File: src/rtl/uart_hex_display_ctrl.sv
// uart_hex_display_ctrl
// Turns lines of ASCII hex characters from a UART receiver into a committed
// display value and scans that value out one digit at a time.
//
// Ports:
//   clk, rst_n      clock, asynchronous active-low reset
//   rx_data/rx_valid received byte and its one-cycle strobe (no backpressure)
//   conv_ascii      byte handed to the external ASCII-to-nibble converter
//   conv_nibble     converter result for conv_ascii (same cycle)
//   digit_val       committed value, digit 0 in bits [3:0]
//   commit          one-cycle pulse when digit_val is updated
//   err             one-cycle pulse on the first invalid character of a line
//   scan_sel        one-hot active-high digit enable
//   scan_nibble     nibble of digit_val for the enabled digit
module uart_hex_display_ctrl #(
    parameter int unsigned NUM_DIGITS = 4,
    parameter int unsigned SCAN_DIV   = 50000
) (
    input  logic                    clk,
    input  logic                    rst_n,
    input  logic [7:0]              rx_data,
    input  logic                    rx_valid,
    output logic [7:0]              conv_ascii,
    input  logic [3:0]              conv_nibble,
    output logic [4*NUM_DIGITS-1:0] digit_val,
    output logic                    commit,
    output logic                    err,
    output logic [NUM_DIGITS-1:0]   scan_sel,
    output logic [3:0]              scan_nibble
);

    localparam int unsigned VAL_W = 4 * NUM_DIGITS;
    localparam int unsigned CNT_W = $clog2(NUM_DIGITS + 1);
    localparam int unsigned IDX_W = (NUM_DIGITS > 1) ? $clog2(NUM_DIGITS) : 1;
    localparam int unsigned PRE_W = $clog2(SCAN_DIV);

    localparam logic [7:0] CHAR_CR = 8'h0D;
    localparam logic [7:0] CHAR_LF = 8'h0A;

    typedef enum logic [1:0] {
        ST_IDLE    = 2'd0,
        ST_COLLECT = 2'd1,
        ST_ERROR   = 2'd2
    } state_e;

    state_e             state_q, state_d;
    logic [VAL_W-1:0]   shadow_q, shadow_d;
    logic [CNT_W-1:0]   count_q, count_d;
    logic [VAL_W-1:0]   digit_val_q, digit_val_d;
    logic               commit_q, commit_d;
    logic               err_q, err_d;
    logic [PRE_W-1:0]   presc_q, presc_d;
    logic [IDX_W-1:0]   index_q, index_d;

    logic               is_hex_c;

    // The converter sees the raw byte at all times
    assign conv_ascii = rx_data;

    // Uppercase hex only; lowercase falls through to the error path
    assign is_hex_c = ((rx_data >= 8'h30) && (rx_data <= 8'h39)) ||
                      ((rx_data >= 8'h41) && (rx_data <= 8'h46));

    // Line parser next-state and outputs
    always_comb begin
        state_d     = state_q;
        shadow_d    = shadow_q;
        count_d     = count_q;
        digit_val_d = digit_val_q;
        commit_d    = 1'b0;
        err_d       = 1'b0;

        if (rx_valid && (rx_data != CHAR_LF)) begin
            case (state_q)
                ST_IDLE, ST_COLLECT: begin
                    if (is_hex_c) begin
                        // Shifting left drops the oldest digit once full
                        shadow_d = (shadow_q << 4) | VAL_W'(conv_nibble);
                        if (count_q != CNT_W'(NUM_DIGITS)) begin
                            count_d = count_q + CNT_W'(1);
                        end
                        state_d = ST_COLLECT;
                    end else if (rx_data == CHAR_CR) begin
                        if (state_q == ST_COLLECT) begin
                            digit_val_d = shadow_q;
                            commit_d    = 1'b1;
                        end
                        shadow_d = '0;
                        count_d  = '0;
                        state_d  = ST_IDLE;
                    end else begin
                        err_d    = 1'b1;
                        shadow_d = '0;
                        count_d  = '0;
                        state_d  = ST_ERROR;
                    end
                end
                ST_ERROR: begin
                    if (rx_data == CHAR_CR) begin
                        state_d = ST_IDLE;
                    end
                end
                default: begin
                    shadow_d = '0;
                    count_d  = '0;
                    state_d  = ST_IDLE;
                end
            endcase
        end
    end

    // Free-running scan prescaler and digit index
    always_comb begin
        presc_d = presc_q + PRE_W'(1);
        index_d = index_q;
        if (presc_q == PRE_W'(SCAN_DIV - 1)) begin
            presc_d = '0;
            if (index_q == IDX_W'(NUM_DIGITS - 1)) begin
                index_d = '0;
            end else begin
                index_d = index_q + IDX_W'(1);
            end
        end
    end

    // State register
    always_ff @(posedge clk or negedge rst_n) begin
        if (!rst_n) begin
            state_q     <= ST_IDLE;
            shadow_q    <= '0;
            count_q     <= '0;
            digit_val_q <= '0;
            commit_q    <= 1'b0;
            err_q       <= 1'b0;
            presc_q     <= '0;
            index_q     <= '0;
        end else begin
            state_q     <= state_d;
            shadow_q    <= shadow_d;
            count_q     <= count_d;
            digit_val_q <= digit_val_d;
            commit_q    <= commit_d;
            err_q       <= err_d;
            presc_q     <= presc_d;
            index_q     <= index_d;
        end
    end

    // Digit decode straight off the registers so a commit shows immediately
    always_comb begin
        scan_sel    = '0;
        scan_nibble = 4'h0;
        for (int i = 0; i < int'(NUM_DIGITS); i++) begin
            if (index_q == IDX_W'(i)) begin
                scan_sel[i] = 1'b1;
                scan_nibble = digit_val_q[4*i +: 4];
            end
        end
    end

    assign digit_val = digit_val_q;
    assign commit    = commit_q;
    assign err       = err_q;

endmodule

File: config.mk
export PLATFORM = ihp-sg13g2
export DESIGN_NAME = uart_hex_display_ctrl
export DESIGN_NICKNAME = d
export VERILOG_FILES = /design/src/rtl/uart_hex_display_ctrl.sv
export SDC_FILE = /design/constraint.sdc
export NUM_CORES = 1
export LEC_CHECK = 0
export BUFFER_PORTS_ARGS = -buffer_cell sg13g2_buf_2
export CORE_ASPECT_RATIO = 1.5
export CORE_MARGIN = 30
export CORE_UTILIZATION = 55
export CTS_CLUSTER_SIZE = 8
export DETAILED_ROUTE_END_ITERATION = 16
export GPL_ROUTABILITY_DRIVEN = 0
export PLACE_DENSITY = 0.81
export SYNTH_ARGS = -nofsm -noshare
export SYNTH_HDL_FRONTEND = slang
export SYNTH_SLANG_ARGS = --single-unit
File: constraint.sdc
create_clock -name clk -period 1.4 [get_ports clk]
set_input_delay 0.07 -clock clk [delete_from_list [all_inputs] [get_ports clk]]
set_output_delay 0.07 -clock clk [all_outputs]
set_load 0.01 [all_outputs]
==> results of run 1 <==
==> synth_stat cells (all sizes together) <==
master	n
a22oi	2
and2	5
and4	4
buf	18
dfrbpq	54
inv	27
mux2	16
mux4	4
nand2	25
nand2b	2
nand3	8
nand4	5
nor2	12
nor2b	3
nor3	2
nor4	7
o21ai	18
or3	1
xnor2	13
xor2	4
==> routing by layer <==
| layer | GRT usage [%] | up-vias |
|---|---|---|
| Metal5 | 0 | - |
| Metal4 | 0 | 0 |
| Metal3 | 6.73 | 29 |
| Metal2 | 12.7 | 751 |
| Metal1 | - | 927 |
==> worst paths after layout <==
path	to	slack, ns	from	depth (start not counted)
min reg2reg	presc_q[3]	0.28	presc_q[3]	1
max in group asynchronous	presc_q[11]	0.52	rst_n	4
min	shadow_q[0]	0.01	conv_nibble[0]	3
max	presc_q[15]	0.21	presc_q[1]	5
min in group asynchronous	presc_q[3]	0.38	rst_n	2
max reg2reg	presc_q[15]	0.21	presc_q[1]	5
==> area by class of cell <==
cell class              count  area, µm²
multi-input cells         131       1550
clock inverters             2       10.9
flip-flops and latches     54       2650
inverters                  27        147
clock buffers               9        131
repair buffers             72        660
fillers                   403       2960
==> stage by stage <==
| step | instance area (µm²) | setup slack (ns) | total power [W] | utilization, % |
|---|---|---|---|---|
| global route | 5140 | 0.113 | 0.00287 | 63.5 |
| global placement | 4970 | 0.103 | 0.00227 | 61.3 |
| floorplan | 4540 | 0.321 | 0.00221 | - |
| finish | 5140 | 0.209 | 0.00279 | 63.5 |
| CTS | 5110 | 0.193 | 0.00280 | 63.1 |
| detailed placement | 4970 | 0.0612 | 0.00228 | 61.3 |
==> critical path, stage by stage, from the launching register on <==
cell and delay [ns]:
dfrbpq_1 0.22, and4_1 0.25, nand3_1 0.21, nor4_1 0.21, xnor2_1 0.13, nor2_1 0.05
==> report_power, final <==
group / internal [W] / switching (W) / total [W]
combinational: 0.0000491 / 0.0000787 / 0.000128
clock: 0.000241 / 0.000297 / 0.000538
sequential: 0.00211 / 0.0000145 / 0.00212
==> flip-flops by register name, indices dropped and copies added (netlist names) <==
signal,count
presc_q,16
err,1
commit,1
digit_val,16
state_q,2
shadow_q,16
index_q,2
==> kinds of logic after synthesis <==
kind of cell / Yosys count / synth area share, %
xor+xnor: 17 / 5.43
mux: 20 / 10.0
buf+inv: 45 / 7.63
simple gates: 74 / 14.6
compound gates: 20 / 4.07
flops: 54 / 58.3
==> placed cells by master (no fill, tap or decap) <==
master	netlist	final
dlygate4sd3_1	0	2
nor2b_1	3	3
inv_1	27	29
or3_1	1	1
mux2_1	9	9
nand2_1	25	25
buf_1	11	20
o21ai_1	18	18
a22oi_1	2	2
buf_2	4	48
xor2_1	4	4
mux4_1	4	4
nand4_1	5	5
buf_8	1	2
nor3_1	2	2
nand3_1	8	8
nor2_1	12	12
nand2b_1	2	2
dfrbpq_1	54	54
nor4_1	6	6
nor4_2	1	1
and2_1	5	5
mux2_2	7	7
and4_1	4	4
xnor2_1	13	13
buf_4	1	9
==> flow_summary.json, run 1 <==
{
  "yosysUniqueCellTypes": 26,
  "netlist.top_cell.by_area": "dfrbpq_1",
  "timing.clock.skew_ns": 0.00360,
  "p_leak_nw": 214,
  "detailedPlacementHpwl_um": 6330,
  "least_margin_pin_slew_ns": 0.233,
  "fin_setup_tns_ns": 0,
  "syn_to_final_growth_pct": 13.3,
  "cts_hold_repair.buffers": 0,
  "whs_ns": 0.0143,
  "detailroute.wirelength.metal3_um": 3060,
  "synth.net_count": 245,
  "global_route.usage.total_pct": 4.68,
  "worstSkewPairLatency_ns": 0.22,
  "startpoint_type": "flop",
  "min_path_type": "in2reg",
  "metal4WireLength_um": 157,
  "clk_transition_reported_paths_ns": 0.05,
  "maxSlewViolCount": 0,
  "syn_area_um2": 4540,
  "boundaryPins": 49,
  "synth_sequential_area_ratio_pct": 58.3,
  "vias_in_the_first_global_route": 1728,
  "grt_antenna_before_repair": 0,
  "clock.fmax_mhz": 840,
  "root_buffer": "buf_4",
  "layout-drive-gt1-share_pct": 22.7,
  "grt_max_degree": 9,
  "ys_top_cells_by_area": "dfrbpq_1, xnor2_1, nand2_1",
  "ratio_of_final_minimum_period_to_clock_period_pct": 85.1,
  "number_of_max_fanout_violations_in_the_final_report": 0,
  "final_nets": 310,
  "clock_tree.htree_level_count": 3,
  "category_of_the_worst_setup_path_capture_point": "flop",
  "syn_avg_cell_area_um2": 19.7,
  "num_rows": 29,
  "postCtsSetupBuffers": 0,
  "height_of_the_chip_um": 171,
  "route.layer.metal2.wl_um": 4400,
  "setup-violations-final": 0,
  "dieArea_um2": 23000,
  "die_w_um": 134,
  "final_antenna_net_count": 0,
  "timing.critical_path.fanout_max": 6,
  "peakVddDrop_uv": 6840,
  "drt_iter0_markers": 96,
  "initial_core_utilization_pct": 56.0,
  "run_status": "complete, no violations",
  "drc": 0,
  "cts-root-to-sink-buffers": 2,
  "grt_first_pass_wirelength_um": 11600,
  "worst-endpoint-arrival_ns": 1.30,
  "netlist.area_leader.share_pct": 58.3,
  "worst_ep_required_time_ns": 1.51,
  "cts_tree": "done",
  "finalHoldViolCount": 0,
  "drt_wl_total_um": 7620,
  "top_layer_used": "Metal4",
  "port_buffers": 48,
  "timing.slew.headroom_pct": 90.7,
  "synthesis_warnings": 1,
  "vias_per_cell": 5.79,
  "cts_inserted_buffers": 9,
  "rsz_0062_raised_after_global_routing": "no",
  "well_tap_count": 0,
  "criticalPathCategory": "reg2reg",
  "placedCellCount": 282,
  "instances_no_fill": 295,
  "gr-total-overflow": 0,
  "yosys_register_bits": 54,
  "avgRoutedWirePerCell_um": 25.8,
  "antennaDiodeCount": 0,
  "area_of_the_core_region_um2": 8100,
  "cts.sinks": 54,
  "powerDensity_nw_per_um2": 542,
  "synthesized_netlist_cell_count": 230,
  "post_cts_resize_count": 0,
  "final_critical_delay_including_setup_and_external_delays_ns": 1.19,
  "route.vias.total": 1707,
  "drv.max_cap_violation_count": 0,
  "drt_pre_antenna_iters": 4
}
(Power assumes the default switching activity.)
==> run 2: changes to the inputs <==
Settings changed: ABC_AREA from default to 1.
==> flow_summary.json, run 2 <==
{
  "clock_tree.htree_level_count": 3,
  "worst_ep_required_time_ns": 1.52,
  "drc": 0,
  "power.combinational.fraction_pct": 6.1,
  "peakVddDrop_uv": 2470,
  "cts_inserted_buffers": 9,
  "height_of_the_chip_um": 170,
  "worst-endpoint-arrival_ns": 1.44,
  "finalHoldViolCount": 0,
  "clk_transition_reported_paths_ns": 0.05,
  "metal4WireLength_um": 256,
  "pwr-share-seq_pct": 74.5,
  "antennaDiodeCount": 0,
  "die_w_um": 133,
  "timing.slew.headroom_pct": 87.2,
  "detailedPlacementHpwl_um": 6710,
  "synth_sequential_area_ratio_pct": 59.9,
  "number_of_max_fanout_violations_in_the_final_report": 0,
  "area_of_the_core_region_um2": 7670,
  "layout-drive-gt1-share_pct": 19.2,
  "route.layer.metal2.wl_um": 5090,
  "boundaryPins": 49,
  "synthesis_warnings": 1,
  "drv.max_cap_violation_count": 0,
  "avgRoutedWirePerCell_um": 24.1,
  "syn_to_final_growth_pct": 16.8,
  "commonest_non_fill_non_tap_cell_in_the_layout": "dfrbpq_1",
  "syn_avg_cell_area_um2": 16.5,
  "vias_in_the_first_global_route": 1891,
  "min_path_type": "in2reg",
  "total_switching_power_w": 0.000438,
  "yosys_register_bits": 54,
  "detailroute.wirelength.metal3_um": 2910,
  "netlist.top_cell.by_area": "dfrbpq_1",
  "xor_xnor_fraction_of_synth_area_pct": 2.63,
  "cts_tree": "done",
  "synth_top_cells_by_count": "dfrbpq_1, o21ai_1, inv_1",
  "yosysUniqueCellTypes": 21,
  "clock.fmax_mhz": 755,
  "cts.sinks": 54,
  "intPower_w": 0.00241,
  "power_switching_share_pct": 15.4,
  "final_util_pct": 67.2,
  "least_margin_pin_slew_ns": 0.321,
  "yosys.area_share.simple_pct": 20.6,
  "maxSlewViolCount": 0,
  "final_antenna_net_count": 0,
  "powerDensity_nw_per_um2": 553,
  "drt_iter0_markers": 151,
  "ratio_of_final_minimum_period_to_clock_period_pct": 94.6,
  "root_buffer": "buf_4",
  "synth_comb_area_leader": "simple AND/OR/NAND/NOR gates",
  "yosys_most_used_dff": "dfrbpq_1",
  "synth_most_common_cell": "dfrbpq_1",
  "p_clk_share_pct": 19.4,
  "p_leak_nw": 187,
  "cts-root-to-sink-buffers": 2,
  "grt_antenna_before_repair": 0,
  "worstSkewPairLatency_ns": 0.23,
  "totalPowerFinal_w": 0.00285,
  "port_buffers": 48,
  "grt_first_pass_wirelength_um": 12600,
  "final_nets": 358,
  "dieArea_um2": 22600,
  "well_tap_count": 0,
  "category_of_the_worst_setup_path_capture_point": "flop",
  "timing.critical_path.fanout_max": 3,
  "global_route.usage.total_pct": 5.08,
  "synthesized_netlist_cell_count": 267,
  "netlist.area_leader.share_pct": 59.9,
  "vias_per_cell": 5.73,
  "synth.net_count": 282,
  "ys_top_cells_by_area": "dfrbpq_1, o21ai_1, nand2_1",
  "synth-compound-area-share_pct": 9.78,
  "synth.mux.area_fraction_pct": 0,
  "commonest_cells_after_routing_fill_and_taps_aside": "dfrbpq_1, buf_2, inv_1",
  "criticalPathCategory": "reg2reg",
  "timing.clock.skew_ns": 0.00427,
  "route.vias.total": 1966,
  "gr-total-overflow": 0,
  "run_status": "complete, no violations",
  "startpoint_type": "flop",
  "drt_wl_total_um": 8260,
  "num_rows": 28,
  "final_critical_delay_including_setup_and_external_delays_ns": 1.32,
  "setup-violations-final": 0,
  "grt_max_degree": 9,
  "syn_area_um2": 4410,
  "drt_pre_antenna_iters": 4,
  "initial_core_utilization_pct": 57.5
}
run 2: what timing repair did:
action | in CTS | in global routing
hold endpoints to repair | 1 | 2
hold buffers | 1 | 2
setup endpoints to repair | 0 | 4
setup buffers | 0 | 4
gates resized for setup | 0 | 3
run 2: kinds of logic (layout without fill, tap and decap cells):
group,count (synthesis),after routing
simple gates,107,107
flops,54,54
buf+inv,52,128
compound gates,46,46
xor+xnor,8,8
run 2: layout make-up:
type                            instances  area (µm²)
Sequential cell                        54        2650
Fill cell                             362        2520
Multi-Input combinational cell        161        1470
Timing Repair Buffer                   80         697
Inverter                               37         201
Clock buffer                            9         131
Clock inverter                          2        10.9
run 2: metrics by stage:
stage / setup WS [ns] / hold slack [ns] / area [µm²] / cells / TNS [ns]
after floorplan: 0.0863 / 0.167 / 4410 / 267 / 0
after global placement: 0.131 / 0.241 / 4920 / 325 / 0
after detailed placement: 0.0722 / 0.246 / 4920 / 325 / 0
after CTS: 0.0454 / 0.0000952 / 5080 / 337 / 0
after global routing: -0.0246 / 0.00283 / 5150 / 343 / -0.0483
final: 0.0750 / 0.00992 / 5150 / 343 / 0
run 2: worst max-delay path, stage by stage, from the launching register on:
cell and delay (ns):
dfrbpq_2 0.21, nand2_2 0.07, nor3_2 0.14, nand4_1 0.23
nor3_2 0.14, nand4_1 0.13, buf_2 0.11, nor3_1 0.08
nor2_1 0.06, nor2_2 0.04
run 2: path summary, 6_finish.rpt:
check	cells past startpoint	slack (ns)	startpoint	to
setup / recovery	9	0.08	presc_q[0]	presc_q[15]
hold / removal	3	0.01	conv_nibble[3]	shadow_q[3]
setup reg to reg	9	0.08	presc_q[0]	presc_q[15]
hold reg to reg	1	0.27	presc_q[0]	presc_q[0]
max in group asynchronous	3	0.84	rst_n	index_q[0]
min in group asynchronous	2	0.23	rst_n	shadow_q[15]
run 2: power groups by stage:
stage	sequential, W	combinational (W)	clock (W)
2_1_floorplan	0.00215	0.0000902	0
3_3_place_gp	0.00215	0.000164	0
3_5_place_dp	0.00215	0.000169	0
4_1_cts	0.00212	0.000171	0.000564
5_1_grt	0.00212	0.000191	0.000614
6_report	0.00212	0.000173	0.000553
run 2: routing by layer:
layer	track usage, %	vias up	part of all wire (%)
Metal4	0	2	3.1
Metal1	-	1070	-
Metal5	0	-	0.15
Metal3	6.31	58	35
Metal2	15.0	836	62
==> run 3: changes to the inputs <==
Settings changed: CORE_UTILIZATION 55 to 30, PLACE_DENSITY 0.81 to default.
==> flow_summary.json, run 3 (synthesis results as in run 2) <==
{
  "final_nets": 357,
  "layout.filler_cells": 940,
  "cts_hold_repair.buffers": 0,
  "clock_tree.htree_level_count": 3,
  "power_switching_share_pct": 15.5,
  "multiInputGateArea_um2": 1470,
  "drv.max_cap_violation_count": 0,
  "hold_path_startpoint": "conv_nibble[0]",
  "num_rows": 39,
  "startpoint_type": "flop",
  "drt_wl_total_um": 9000,
  "grt_antenna_before_repair": 0,
  "final_antenna_net_count": 0,
  "gr-total-overflow": 0,
  "drt_pre_antenna_iters": 4,
  "r2r_end": "presc_q[14]",
  "pwr-share-seq_pct": 67.9,
  "initial_core_utilization_pct": 30.4,
  "criticalPathCategory": "reg2reg",
  "critical_path.startpoint": "presc_q[0]",
  "cts_tree": "done",
  "syn_to_final_growth_pct": 18.0,
  "number_of_max_fanout_violations_in_the_final_report": 0,
  "peakVddDrop_uv": 4310,
  "area.sequential_um2": 2650,
  "least_margin_pin_slew_ns": 0.314,
  "worstRegToRegCells": 10,
  "dieArea_um2": 33200,
  "maxSlewViolCount": 0,
  "p_leak_nw": 603,
  "commonest_cells_after_routing_fill_and_taps_aside": "buf_2, dfrbpq_1, inv_1",
  "height_of_the_chip_um": 209,
  "power.combinational.fraction_pct": 5.5,
  "drc": 0,
  "detailedPlacementHpwl_um": 7440,
  "total_switching_power_w": 0.000486,
  "grt_first_pass_wirelength_um": 13900,
  "final_critical_delay_including_setup_and_external_delays_ns": 1.32,
  "port_buffers": 48,
  "cts_inserted_buffers": 9,
  "timing.critical_path.fanout_max": 3,
  "p_clk_share_pct": 26.5,
  "worstSkewPairLatency_ns": 0.18,
  "avgRoutedWirePerCell_um": 26.3,
  "global_route.usage.total_pct": 3.82,
  "worst-endpoint-arrival_ns": 1.38,
  "timing.clock.skew_ns": 0.00385,
  "area_of_the_core_region_um2": 14500,
  "commonest_non_fill_non_tap_cell_in_the_layout": "buf_2",
  "root_buffer": "buf_8",
  "min_path_type": "in2reg",
  "crit-reg2reg-launch": "presc_q[0]",
  "final_util_pct": 35.9,
  "cts-root-to-sink-buffers": 2,
  "r2r_slack_ns": 0.08,
  "clk_transition_reported_paths_ns": 0.03,
  "category_of_the_worst_setup_path_capture_point": "flop",
  "grt_max_degree": 9,
  "route.vias.total": 1978,
  "intPower_w": 0.00265,
  "setup-violations-final": 0,
  "totalPowerFinal_w": 0.00314,
  "worst_ep_required_time_ns": 1.46,
  "powerDensity_nw_per_um2": 603,
  "vias_in_the_first_global_route": 2033,
  "vias_per_cell": 5.78,
  "well_tap_count": 0,
  "cts.sinks": 54,
  "cp-endpoint": "presc_q[14]",
  "clock.fmax_mhz": 756,
  "drt_iter0_markers": 90,
  "timing.slew.headroom_pct": 87.5,
  "layout-drive-gt1-share_pct": 20.5,
  "antennaDiodeCount": 0,
  "run_status": "complete, no violations",
  "die_w_um": 159,
  "finalHoldViolCount": 0,
  "whs_ns": 0.0671,
  "ratio_of_final_minimum_period_to_clock_period_pct": 94.5,
  "boundaryPins": 49
}
[run 3: what timing repair did]
item,CTS,global route
endpoints found under the hold margin,0,0
endpoints found under the setup margin,0,3
setup buffers,0,3
resized for setup,0,1
[run 3: how the worst min path moves through the flow]
stage / endpoint / slack (ns) / depth (start not counted)
floorplan: commit / 0.17 / 0
global placement: shadow_q[3] / 0.24 / 3
detailed placement: shadow_q[0] / 0.25 / 3
CTS: shadow_q[0] / 0.06 / 3
global route: shadow_q[0] / 0.07 / 3
finish: shadow_q[0] / 0.07 / 3
[run 3: power groups by stage]
stage                     Sequential [W]  Combinational [W]  Clock, W
after floorplan                  0.00215          0.0000902         0
after global routing             0.00213           0.000199  0.000909
after CTS                        0.00213           0.000176  0.000859
final                            0.00213           0.000174  0.000833
after detailed placement         0.00215           0.000176         0
after global placement           0.00215           0.000170         0
[run 3: worst max-delay path, cell delays in order (launching register included)]
cell and delay (ns):
dfrbpq_1 0.21, nand2_2 0.08, nor3_2 0.12, nand4_1 0.18, nor3_2 0.11, nand4_1 0.17
buf_2 0.14, nor2_2 0.06, nand2_1 0.06, nand2_1 0.04, nor2_1 0.04
[run 3: layout make-up]
type | count | area share [%]
clock buffer | 9 | 4.08
clock inverter | 2 | 0.209
inverter | 37 | 3.87
multi-input combinational | 161 | 28.1
sequential | 54 | 50.8
timing repair buffer | 79 | 12.9
[run 3: stage by stage]
stage | std cells | cell area (µm²) | setup WS [ns] | setup TNS (ns)
final | 342 | 5210 | 0.0767 | 0
after global routing | 342 | 5210 | -0.0258 | -0.0505
after CTS | 339 | 5180 | 0.0424 | 0
after detailed placement | 328 | 4950 | 0.0606 | 0
after global placement | 328 | 4950 | 0.115 | 0
after floorplan | 267 | 4410 | 0.0863 | 0
[run 3: per-layer routing]
layer | wire (µm) | track usage, %
Metal2 | 4830 | 9.52
Metal3 | 4000 | 6.18
Metal4 | 166 | 0
Metal5 | 0 | 0
